==> src/rtl/axi_lite_reg_file_pkg.sv <==
// rtl/axi_lite_reg_file_pkg.sv - shared response codes and address decode for the register file
package axi_lite_reg_file_pkg;

  localparam logic [1:0] RESP_OKAY   = 2'b00;
  localparam logic [1:0] RESP_SLVERR = 2'b10;
  localparam int         IDX_MAX_W   = 16;

  typedef struct packed {
    logic                 valid;
    logic [IDX_MAX_W-1:0] index;
  } addr_dec_t;

  // Any set bit above the index field makes the address invalid, so aliases never hit a register.
  function automatic addr_dec_t addr_to_index(input logic [63:0] addr, input int addr_lsb,
                                              input int idx_bits, input int num_regs);
    addr_dec_t   dec;
    logic [63:0] idx;
    logic [63:0] upper;
    idx       = (addr >> addr_lsb) & ((64'd1 << idx_bits) - 64'd1);
    upper     = (addr >> addr_lsb) >> idx_bits;
    dec.index = idx[IDX_MAX_W-1:0];
    dec.valid = (idx < 64'(num_regs)) && (upper == 64'd0);
    return dec;
  endfunction

endpackage

==> src/rtl/axi_lite_reg_file_if.sv <==
// rtl/axi_lite_reg_file_if.sv - AXI4-Lite bus bundle with master/slave views
interface axi_lite_reg_file_if #(
  parameter int ADDR_W = 32,
  parameter int DATA_W = 32
);
  logic [ADDR_W-1:0]   awaddr;
  logic                awvalid;
  logic                awready;
  logic [DATA_W-1:0]   wdata;
  logic [DATA_W/8-1:0] wstrb;
  logic                wvalid;
  logic                wready;
  logic [1:0]          bresp;
  logic                bvalid;
  logic                bready;
  logic [ADDR_W-1:0]   araddr;
  logic                arvalid;
  logic                arready;
  logic [DATA_W-1:0]   rdata;
  logic [1:0]          rresp;
  logic                rvalid;
  logic                rready;

  modport master (
    output awaddr, awvalid, wdata, wstrb, wvalid, bready, araddr, arvalid, rready,
    input  awready, wready, bresp, bvalid, arready, rdata, rresp, rvalid
  );

  modport slave (
    input  awaddr, awvalid, wdata, wstrb, wvalid, bready, araddr, arvalid, rready,
    output awready, wready, bresp, bvalid, arready, rdata, rresp, rvalid
  );
endinterface

==> src/rtl/axi_lite_reg_file_wr_path.sv <==
// rtl/axi_lite_reg_file_wr_path.sv - AW/W holding registers, commit strobe and B channel
module axi_lite_reg_file_wr_path
  import axi_lite_reg_file_pkg::*;
#(
  parameter int REGISTER_WIDTH = 32,
  parameter int NUM_REGISTERS  = 16,
  parameter int AXI_ADDR_WIDTH = 32
) (
  input  logic                          clk,
  input  logic                          rst_n,
  input  logic [AXI_ADDR_WIDTH-1:0]     awaddr,
  input  logic                          awvalid,
  output logic                          awready,
  input  logic [REGISTER_WIDTH-1:0]     wdata,
  input  logic [REGISTER_WIDTH/8-1:0]   wstrb,
  input  logic                          wvalid,
  output logic                          wready,
  output logic [1:0]                    bresp,
  output logic                          bvalid,
  input  logic                          bready,
  output logic                          commit,
  output logic [IDX_MAX_W-1:0]          commit_index,
  output logic                          commit_valid,
  output logic [REGISTER_WIDTH-1:0]     commit_data,
  output logic [REGISTER_WIDTH/8-1:0]   commit_strb
);
  localparam int ADDR_LSB = $clog2(REGISTER_WIDTH / 8);
  localparam int IDX_BITS = $clog2(NUM_REGISTERS);

  logic                        aw_full_q, aw_full_d;
  logic [AXI_ADDR_WIDTH-1:0]   awaddr_q, awaddr_d;
  logic                        w_full_q, w_full_d;
  logic [REGISTER_WIDTH-1:0]   wdata_q, wdata_d;
  logic [REGISTER_WIDTH/8-1:0] wstrb_q, wstrb_d;
  logic                        bvalid_q, bvalid_d;
  logic [1:0]                  bresp_q, bresp_d;
  addr_dec_t                   dec;

  assign dec    = addr_to_index(64'(awaddr_q), ADDR_LSB, IDX_BITS, NUM_REGISTERS);
  assign commit = aw_full_q & w_full_q & ~bvalid_q;

  always_comb begin
    aw_full_d = aw_full_q;
    awaddr_d  = awaddr_q;
    w_full_d  = w_full_q;
    wdata_d   = wdata_q;
    wstrb_d   = wstrb_q;
    bvalid_d  = bvalid_q;
    bresp_d   = bresp_q;
    if (commit) begin
      aw_full_d = 1'b0;
      w_full_d  = 1'b0;
      bvalid_d  = 1'b1;
      bresp_d   = dec.valid ? RESP_OKAY : RESP_SLVERR;
    end else if (bvalid_q && bready) begin
      bvalid_d = 1'b0;
    end
    if (awvalid && !aw_full_q) begin
      aw_full_d = 1'b1;
      awaddr_d  = awaddr;
    end
    if (wvalid && !w_full_q) begin
      w_full_d = 1'b1;
      wdata_d  = wdata;
      wstrb_d  = wstrb;
    end
  end

  always_ff @(posedge clk) begin
    if (!rst_n) begin
      aw_full_q <= 1'b0;
      awaddr_q  <= '0;
      w_full_q  <= 1'b0;
      wdata_q   <= '0;
      wstrb_q   <= '0;
      bvalid_q  <= 1'b0;
      bresp_q   <= RESP_OKAY;
    end else begin
      aw_full_q <= aw_full_d;
      awaddr_q  <= awaddr_d;
      w_full_q  <= w_full_d;
      wdata_q   <= wdata_d;
      wstrb_q   <= wstrb_d;
      bvalid_q  <= bvalid_d;
      bresp_q   <= bresp_d;
    end
  end

  assign awready      = ~aw_full_q;
  assign wready       = ~w_full_q;
  assign bvalid       = bvalid_q;
  assign bresp        = bresp_q;
  assign commit_index = dec.index;
  assign commit_valid = dec.valid;
  assign commit_data  = wdata_q;
  assign commit_strb  = wstrb_q;

endmodule

==> src/rtl/axi_lite_reg_file.sv <==
// rtl/axi_lite_reg_file.sv - AXI4-Lite register bank with hardware write port and write triggers
module axi_lite_reg_file
  import axi_lite_reg_file_pkg::*;
#(
  parameter int REGISTER_WIDTH = 32,
  parameter int NUM_REGISTERS  = 16,
  parameter int AXI_ADDR_WIDTH = 32
) (
  input  logic                                         clk,
  input  logic                                         rst_n,
  axi_lite_reg_file_if.slave                           s_axi,
  output logic [NUM_REGISTERS-1:0][REGISTER_WIDTH-1:0] reg_out,
  input  logic [NUM_REGISTERS-1:0]                     hw_wr_en,
  input  logic [NUM_REGISTERS-1:0][REGISTER_WIDTH-1:0] hw_wr_data,
  output logic [NUM_REGISTERS-1:0]                     axi_ctrl_trigger
);
  localparam int ADDR_LSB = $clog2(REGISTER_WIDTH / 8);
  localparam int IDX_BITS = $clog2(NUM_REGISTERS);

  logic [NUM_REGISTERS-1:0][REGISTER_WIDTH-1:0] reg_q, reg_d;
  logic [NUM_REGISTERS-1:0]                     trig_q, trig_d;
  logic                                         rvalid_q, rvalid_d;
  logic [REGISTER_WIDTH-1:0]                    rdata_q, rdata_d;
  logic [1:0]                                   rresp_q, rresp_d;

  logic                        commit;
  logic [IDX_MAX_W-1:0]        commit_index;
  logic                        commit_valid;
  logic [REGISTER_WIDTH-1:0]   commit_data;
  logic [REGISTER_WIDTH/8-1:0] commit_strb;
  addr_dec_t                   ar_dec;
  logic                        ar_hs;
  logic [REGISTER_WIDTH-1:0]   rd_word;

  axi_lite_reg_file_wr_path #(
    .REGISTER_WIDTH(REGISTER_WIDTH),
    .NUM_REGISTERS (NUM_REGISTERS),
    .AXI_ADDR_WIDTH(AXI_ADDR_WIDTH)
  ) u_wr_path (
    .clk         (clk),
    .rst_n       (rst_n),
    .awaddr      (s_axi.awaddr),
    .awvalid     (s_axi.awvalid),
    .awready     (s_axi.awready),
    .wdata       (s_axi.wdata),
    .wstrb       (s_axi.wstrb),
    .wvalid      (s_axi.wvalid),
    .wready      (s_axi.wready),
    .bresp       (s_axi.bresp),
    .bvalid      (s_axi.bvalid),
    .bready      (s_axi.bready),
    .commit      (commit),
    .commit_index(commit_index),
    .commit_valid(commit_valid),
    .commit_data (commit_data),
    .commit_strb (commit_strb)
  );

  assign ar_dec = addr_to_index(64'(s_axi.araddr), ADDR_LSB, IDX_BITS, NUM_REGISTERS);
  assign ar_hs  = s_axi.arvalid & ~rvalid_q;

  // Hardware write is applied last so it wins a same-cycle collision; the trigger still fires.
  always_comb begin
    reg_d  = reg_q;
    trig_d = '0;
    for (int i = 0; i < NUM_REGISTERS; i++) begin
      if (commit && commit_valid && commit_index == IDX_MAX_W'(i)) begin
        trig_d[i] = 1'b1;
        for (int b = 0; b < REGISTER_WIDTH / 8; b++) begin
          if (commit_strb[b]) reg_d[i][8*b +: 8] = commit_data[8*b +: 8];
        end
      end
      if (hw_wr_en[i]) reg_d[i] = hw_wr_data[i];
    end
  end

  always_comb begin
    rd_word = '0;
    for (int i = 0; i < NUM_REGISTERS; i++) begin
      if (ar_dec.index == IDX_MAX_W'(i)) rd_word = reg_q[i];
    end
    rvalid_d = rvalid_q;
    rdata_d  = rdata_q;
    rresp_d  = rresp_q;
    if (ar_hs) begin
      rvalid_d = 1'b1;
      rdata_d  = ar_dec.valid ? rd_word : '0;
      rresp_d  = ar_dec.valid ? RESP_OKAY : RESP_SLVERR;
    end else if (rvalid_q && s_axi.rready) begin
      rvalid_d = 1'b0;
    end
  end

  always_ff @(posedge clk) begin
    if (!rst_n) begin
      reg_q    <= '0;
      trig_q   <= '0;
      rvalid_q <= 1'b0;
      rdata_q  <= '0;
      rresp_q  <= RESP_OKAY;
    end else begin
      reg_q    <= reg_d;
      trig_q   <= trig_d;
      rvalid_q <= rvalid_d;
      rdata_q  <= rdata_d;
      rresp_q  <= rresp_d;
    end
  end

  assign s_axi.arready    = ~rvalid_q;
  assign s_axi.rvalid     = rvalid_q;
  assign s_axi.rdata      = rdata_q;
  assign s_axi.rresp      = rresp_q;
  assign reg_out          = reg_q;
  assign axi_ctrl_trigger = trig_q;

endmodule

==> src/flat_wrapper.sv <==
// flat-port wrapper written by rule: the top's interface ports become plain ports
module axi_lite_reg_file_flat import axi_lite_reg_file_pkg::*;
#(
  parameter int REGISTER_WIDTH = 32,
  parameter int NUM_REGISTERS  = 16,
  parameter int AXI_ADDR_WIDTH = 32
)
  (clk, rst_n, reg_out, hw_wr_en, hw_wr_data, axi_ctrl_trigger, s_axi_awaddr, s_axi_awvalid, s_axi_wdata, s_axi_wstrb, s_axi_wvalid, s_axi_bready, s_axi_araddr, s_axi_arvalid, s_axi_rready, s_axi_awready, s_axi_wready, s_axi_bresp, s_axi_bvalid, s_axi_arready, s_axi_rdata, s_axi_rresp, s_axi_rvalid);
  axi_lite_reg_file_if #(.ADDR_W(32), .DATA_W((32))) s_axi_i ();
  input  logic clk;
  input  logic rst_n;
  output logic [NUM_REGISTERS-1:0][REGISTER_WIDTH-1:0] reg_out;
  input  logic [NUM_REGISTERS-1:0] hw_wr_en;
  input  logic [NUM_REGISTERS-1:0][REGISTER_WIDTH-1:0] hw_wr_data;
  output logic [NUM_REGISTERS-1:0] axi_ctrl_trigger;
  input wire logic [$bits(s_axi_i.awaddr)-1:0] s_axi_awaddr;
  input wire logic [$bits(s_axi_i.awvalid)-1:0] s_axi_awvalid;
  input wire logic [$bits(s_axi_i.wdata)-1:0] s_axi_wdata;
  input wire logic [$bits(s_axi_i.wstrb)-1:0] s_axi_wstrb;
  input wire logic [$bits(s_axi_i.wvalid)-1:0] s_axi_wvalid;
  input wire logic [$bits(s_axi_i.bready)-1:0] s_axi_bready;
  input wire logic [$bits(s_axi_i.araddr)-1:0] s_axi_araddr;
  input wire logic [$bits(s_axi_i.arvalid)-1:0] s_axi_arvalid;
  input wire logic [$bits(s_axi_i.rready)-1:0] s_axi_rready;
  output wire logic [$bits(s_axi_i.awready)-1:0] s_axi_awready;
  output wire logic [$bits(s_axi_i.wready)-1:0] s_axi_wready;
  output wire logic [$bits(s_axi_i.bresp)-1:0] s_axi_bresp;
  output wire logic [$bits(s_axi_i.bvalid)-1:0] s_axi_bvalid;
  output wire logic [$bits(s_axi_i.arready)-1:0] s_axi_arready;
  output wire logic [$bits(s_axi_i.rdata)-1:0] s_axi_rdata;
  output wire logic [$bits(s_axi_i.rresp)-1:0] s_axi_rresp;
  output wire logic [$bits(s_axi_i.rvalid)-1:0] s_axi_rvalid;
  assign s_axi_i.awaddr = s_axi_awaddr;
  assign s_axi_i.awvalid = s_axi_awvalid;
  assign s_axi_i.wdata = s_axi_wdata;
  assign s_axi_i.wstrb = s_axi_wstrb;
  assign s_axi_i.wvalid = s_axi_wvalid;
  assign s_axi_i.bready = s_axi_bready;
  assign s_axi_i.araddr = s_axi_araddr;
  assign s_axi_i.arvalid = s_axi_arvalid;
  assign s_axi_i.rready = s_axi_rready;
  assign s_axi_awready = s_axi_i.awready;
  assign s_axi_wready = s_axi_i.wready;
  assign s_axi_bresp = s_axi_i.bresp;
  assign s_axi_bvalid = s_axi_i.bvalid;
  assign s_axi_arready = s_axi_i.arready;
  assign s_axi_rdata = s_axi_i.rdata;
  assign s_axi_rresp = s_axi_i.rresp;
  assign s_axi_rvalid = s_axi_i.rvalid;
  axi_lite_reg_file #(.REGISTER_WIDTH(REGISTER_WIDTH), .NUM_REGISTERS(NUM_REGISTERS), .AXI_ADDR_WIDTH(AXI_ADDR_WIDTH)) u_core (.clk(clk), .rst_n(rst_n), .s_axi(s_axi_i), .reg_out(reg_out), .hw_wr_en(hw_wr_en), .hw_wr_data(hw_wr_data), .axi_ctrl_trigger(axi_ctrl_trigger));
endmodule
==> config.mk <==
export PLATFORM = ihp-sg13g2
export DESIGN_NAME = axi_lite_reg_file_flat
export DESIGN_NICKNAME = d
export VERILOG_FILES = /design/src/rtl/axi_lite_reg_file_pkg.sv /design/src/rtl/axi_lite_reg_file_if.sv /design/src/rtl/axi_lite_reg_file_wr_path.sv /design/src/rtl/axi_lite_reg_file.sv /design/src/flat_wrapper.sv
export SDC_FILE = /design/constraint.sdc
export NUM_CORES = 2
export LEC_CHECK = 0
export BUFFER_PORTS_ARGS = -buffer_cell sg13g2_buf_2
export CAP_MARGIN = 15
export CORE_AREA = 20 20 391 394
export DETAILED_ROUTE_END_ITERATION = 8
export DIE_AREA = 0 0 411 414
export HOLD_SLACK_MARGIN = 0.03
export MAX_ROUTING_LAYER = Metal4
export PLACE_DENSITY = 0.71
export SETUP_SLACK_MARGIN = 0.15
export SLEW_MARGIN = 20
export SYNTH_ARGS = -nofsm -noshare
export SYNTH_HDL_FRONTEND = slang
export SYNTH_SLANG_ARGS = --single-unit
==> constraint.sdc <==
create_clock -name clk -period 1.9 [get_ports clk]
set_clock_uncertainty 0.05 [all_clocks]
set_input_delay 0.285 -clock clk [delete_from_list [all_inputs] [get_ports clk]]
set_output_delay 0.285 -clock clk [all_outputs]
set_load 0.05 [all_outputs]
Yosys cells after proc, flatten, opt, wreduce, memory -nomap -nowiden
Cells that the tools add are included.
Word-level totals
  flip-flop bits (word level): 636
  input bits: 635
  output and inout bits: 569
  word-level logic and storage cells: 369
Cells by class
  order comparisons: 2
  eq/ne operators: 30
  muxes and demuxes: 78
  bitwise operators: 7
  reduce and logical (&&, ||, !) cells: 177
Operator list (number)
  $mux W32: 49
  $reduce_bool A2 Y1: 84
  $logic_not A64 Y1: 2
  $reduce_and A2 Y1: 64
  $eq A4 B4 Y1 const B: 16
  $eq A4 B3 Y1 const B: 8
  $logic_not A16 Y1: 2
  $mux W8: 4
  $logic_and A1 B1 Y1: 23
  $mux W1: 23
  $eq A4 B2 Y1 const B: 4
  $lt A4 B5 Y1 const B: 2
  $eq A4 B1 Y1 const B: 2
  $mux W2: 2
  $not A1 Y1: 4
  $and A1 B1 Y1: 3
  $logic_not A1 Y1: 2

Longest topological paths before layout
  depth after elaboration: 18
  mapped depth: 11
  gate-level depth less buffers: 5

Modules after synthesis
From an unflattened synthesis, not the netlist that was laid out.
Unflattened totals
  cells, all modules: 4501
  area, all modules: 68142.3 sq um
By module, submodules not included
  axi_lite_reg_file: times used 1, cells each 4165, area each 62301.8 sq um, sequential area each 27531.7 sq um
  axi_lite_reg_file_wr_path: times used 1, cells each 336, area each 5840.6 sq um, sequential area each 3429.2 sq um

Least setup slack after synthesis
Ideal clock, no wire load.
  path type: register -> register
  start: register u_core.u_wr_path.bvalid_q, in the netlist u_core.u_wr_path.bvalid
  end: register u_core.reg_q, in the netlist u_core.reg_out[248]
  setup time: 122 ps
  arrival: 1337 ps
  data required time: 1728 ps
  setup slack: 390 ps
  stages on the path, launching flop included: 11
  buffers on the path: 5
  period minus slack after synthesis: 1510 ps
  cells stage by stage: dfrbpq_1 -> nand3b_1 -> buf_4 -> nor4_2 -> buf_8 -> and4_1 -> buf_2 -> buf_8 -> buf_8 -> a221oi_1 -> nor2_1
On the way
  cells in the longest elaborated chain, start to end: 6
Ends and longest elaborated chain
  start, declared: line axi_lite_reg_file_wr_path.sv:35  | logic bvalid_q, bvalid_d;
  start signal, assigned: line axi_lite_reg_file_wr_path.sv:84  | bvalid_q <= bvalid_d;
  $not A1 Y1: line axi_lite_reg_file_wr_path.sv:40  | assign commit = aw_full_q & w_full_q & ~bvalid_q;
  $and A1 B1 Y1: line axi_lite_reg_file_wr_path.sv:40
  $logic_and A1 B1 Y1 (2 in a row): line axi_lite_reg_file.sv:67  | if (commit && commit_valid && commit_index == IDX_MAX_W'(i)) begin
  $reduce_bool A2 Y1 (no line)
  $reduce_and A2 Y1 (no line)
  end signal, assigned: line axi_lite_reg_file.sv:102  | reg_q <= reg_d;
  end, declared: line axi_lite_reg_file.sv:20  | logic [NUM_REGISTERS-1:0][REGISTER_WIDTH-1:0] reg_q, reg_d;
No other way between the ends.
A chain may end at the register's enable or synchronous reset.

Worst setup path in the final report
  start: register u_core.u_wr_path.awaddr_q[17]
  end: register u_core.reg_q, in the netlist u_core.reg_out[205]
On the way
  cells in the longest elaborated chain, start to end: 6
Ends and longest elaborated chain
  start, declared: line axi_lite_reg_file_wr_path.sv:31  | logic [AXI_ADDR_WIDTH-1:0] awaddr_q, awaddr_d;
  start signal, assigned: line axi_lite_reg_file_wr_path.sv:80  | awaddr_q <= awaddr_d;
  $logic_not A64 Y1: line axi_lite_reg_file_pkg.sv:22  | dec.valid = (idx < 64'(num_regs)) && (upper == 64'd0);
  $logic_and A1 B1 Y1: line axi_lite_reg_file_pkg.sv:22
  $logic_and A1 B1 Y1 (2 in a row): line axi_lite_reg_file.sv:67
  $reduce_bool A2 Y1 (no line)
  $reduce_and A2 Y1 (no line)
No other way between the ends.

==> impl_results.md <==
- Critical path class: reg -> reg
- Max FO, Critical Path: 8
- Drc violations: 0
- Area growth from synthesis to layout: 39.3%
- Clock latency on the worst-skew pair: between 0.3 and 0.4 ns
- Min-Delay Startpoint: hw_wr_data[176]
- Worst slew pin tran: 0.393 ns
- GPL Wtd Cong: 0.869
- Grt ovf: 0
- RSZ-0062 raised after global routing: yes
- Synthesized area: 0.0641 mm2
- Nature of the critical path endpoint: register
- Reg2reg path depth: 10
- WL per Instance: 50.4 um
- Req. time, crit path: roughly 2.1 ns
- Tapcell Cnt: 0
- Top cells by area, synth: dfrbpq_1 (48%), a221oi_1 (12%), o21ai_1 (8.6%), nor2_1 (6.0%), buf_1 (4.7%)
- Setup TNS Final: 0 ns
- Max-cap violation count: 0
- Metal3 Resource Use GR: about a third
- Number of global-route vias before repair: between 40000 and 50000
- Setup ws final: 0.167 ns
- PortBufs: approximately 1200
- Vias: 45100
- Seq/Total Area, Yosys: about 48%
- CTS tree: built
- Grt Metal4 use: 4.49%
- Yosys warns: 1
- Final setup violation count: 0
- Fin crit share: around nine tenths
- Worst hold endpoint: u_core.reg_out[176]
- Final Hold Fails: 0
- Final nets: 6832
- Metal3 wire length: 133 mm
- RR Endpoint: u_core.reg_out[205]
- Reg clk slew, reported paths: 0.03 ns
- R2r setup slk: ~0.17 ns
- LEAKAGE: approximately 3.7 uW
- Top cell type's share of synthesized area: between 40% and 50%
- Clock Sink Count: between 600 and 700
- Die height: just over 400 um
- Unique masters post-synth: 28
- Hold WS: between 0.09 and 0.1 ns
- Primary FF master, synth: dfrbpq_1
- Hold path cells: 3
- Failing checks: fanout limit
- First-pass GRT wire length: just over 400 mm
- Final wirelength: between 300 and 400 mm
- Metal2 Use GR: 54.3%
- Root buf cell: buf_16
- Metal4 routed WL: between 40 and 50 mm
- FP Rows: around 100
- Drt pass-1 iters: 6
- Largest net degree at the start of global routing: 17
- Max frequency: 577 MHz
- Tmin final: around 1.7 ns
- Grt peak-use layer: Metal2
- ANT nets after route: 0
- Syn_area_per_cell: roughly 16 um2
- Max-slew headroom: between 80% and 90%
- Commonest cells post-synth: dfrbpq_1 (632), o21ai_1 (610), a221oi_1 (545)
- Clk buf depth: 3
- Post-Syn Instances: a little under 4000
- Chip width: 411 um
- Power per cell area: a little over 400 mW/mm2
- Detail-routed via count per cell: between 7 and 8
- Count leader, synth: dfrbpq_1
- Max-fanout violation count: 1
- Io pins: between 1000 and 1500
- CP arrival: between 1.5 and 2 ns
- Worst setup SP type: register
- Worst hold path class: in -> reg
- Worst vdd ir: 14300 uV
- HPWL Detailed: between 200 and 300 mm
- Die ar.: 0.170 mm2
- Post-synth top area cell: dfrbpq_1
- Yosys reg bits: between 600 and 700
- Status: complete, but fails checks
- Wire length on Metal2: approximately 140 mm
- Total CTS buffers: 96
- Final Max Slew Viols: 0
- Post-place setup slack: ~0.025 ns
- GRT Util Overall: 31.3%
- Core area: between 0.1 and 0.15 mm2
- CTS H-tree lvls: 4
- Drt initial violations: 6601
- Initial antenna violation count: 2
- Initial Utilization: between 40% and 50%
- Ratio of cells with drive above 1 in the final layout: roughly 25%
- Worst r2r src: u_core.u_wr_path.awaddr_q[17]
## flip-flops by register name (all words and copies together) (netlist names)
name / cells
u_core.s_axi.rdata: 32
u_core.u_wr_path.bresp: 1
u_core.u_wr_path.commit_data: 32
u_core.reg_out: 512
u_core.u_wr_path.bvalid: 1
u_core.u_wr_path.commit_strb: 4
u_core.axi_ctrl_trigger: 16
u_core.u_wr_path.aw_full_q: 1
u_core.u_wr_path.w_full_q: 1
u_core.s_axi.rresp: 1
u_core.s_axi.rvalid: 1
u_core.u_wr_path.awaddr_q: 30
## area by class of cell
type,count,area (um2)
Antenna cell,2,10.9
Tie cell,634,4600
Timing Repair Buffer,2228,22900
Clock buffer,97,4400
Inverter,23,125
Multi-Input combinational cell,2582,26300
Fill cell,6862,47900
Sequential cell,632,31000
## layer usage
layer   up-vias  part of all wire (%)
Metal5        -                     0
Metal2    21900                    44
Metal3     4298                    43
Metal4        0                    13
Metal1    18900                     -
## kinds of logic (layout without fill, tap and decap cells)
group                  Yosys count  in the layout  synth area share [%]
AOI/OAI and AO/OA             1418           1418                  25.0
buffers and inverters          678           2348                  10.8
DFF                            632            632                  48.3
other                            2            636                0.0226
and+or+nand+nor               1164           1164                  15.9
## power breakdown
group | total (uW) | switching, uW | internal, uW
registers | 19800 | 902 | 18900
clock network | 11800 | 4330 | 7420
logic | 5010 | 3280 | 1730
## cells in the final DEF (no fill, tap or decap), drive strengths merged, types with 2 or more instances in the layout
master and n:
buf 1987, dfrbpq 632, tiehi 632, o21ai 610, a221oi 545, nor2 535, dlygate4sd3 338, and2 208
a21oi 134, a22oi 129, nand2 99, nand3 98, and4 70, nand4 68, and3 57, inv 23
nor4 11, nor2b 9, or4 4, nand2b 3, antennanp 2, tielo 2
## worst max-delay path by stage
stage                                  start                     to  slack [ns]  depth (start not counted)
3_5_place_dp                 s_axi_araddr[3]  u_core.s_axi.rdata[5]        0.03                          9
6_report       u_core.u_wr_path.awaddr_q[17]    u_core.reg_out[205]        0.17                         10
3_3_place_gp                 s_axi_araddr[5]  u_core.s_axi.rdata[5]        0.03                          7
5_1_grt        u_core.u_wr_path.awaddr_q[21]    u_core.reg_out[368]        0.13                         10
4_1_cts        u_core.u_wr_path.awaddr_q[13]    u_core.reg_out[284]        0.15                          9
2_1_floorplan        u_core.u_wr_path.bvalid    u_core.reg_out[248]        0.39                         10
## metrics by stage
step                instances  util, %  total power (uW)  area (um2)
finish                   6198     65.1             36600       89300
global route             6198     65.1             37100       89300
CTS                      6135     64.1             36100       88000
detailed placement       5740     57.4             24200       78800
global placement         5740     57.4             24200       78800
floorplan                4526        -             21900       68700
## worst max-delay path, stage by stage (launching register included)
cell	delay (ns)
dfrbpq_1	0.17
or4_1	0.21
nor4_2	0.17
buf_8	0.14
buf_16	0.09
buf_1	0.10
nand4_1	0.12
buf_4	0.11
buf_1	0.17
a221oi_1	0.21
nor2_1	0.08
## repair_timing
item	CTS	global route
setup buffers	3	18
hold buffers	295	43
resized for setup	12	87
endpoints found under the hold margin	293	41
pin swaps	7	30
setup endpoints to repair	154	305
Note: power is estimated with default switching activity, not from simulation.
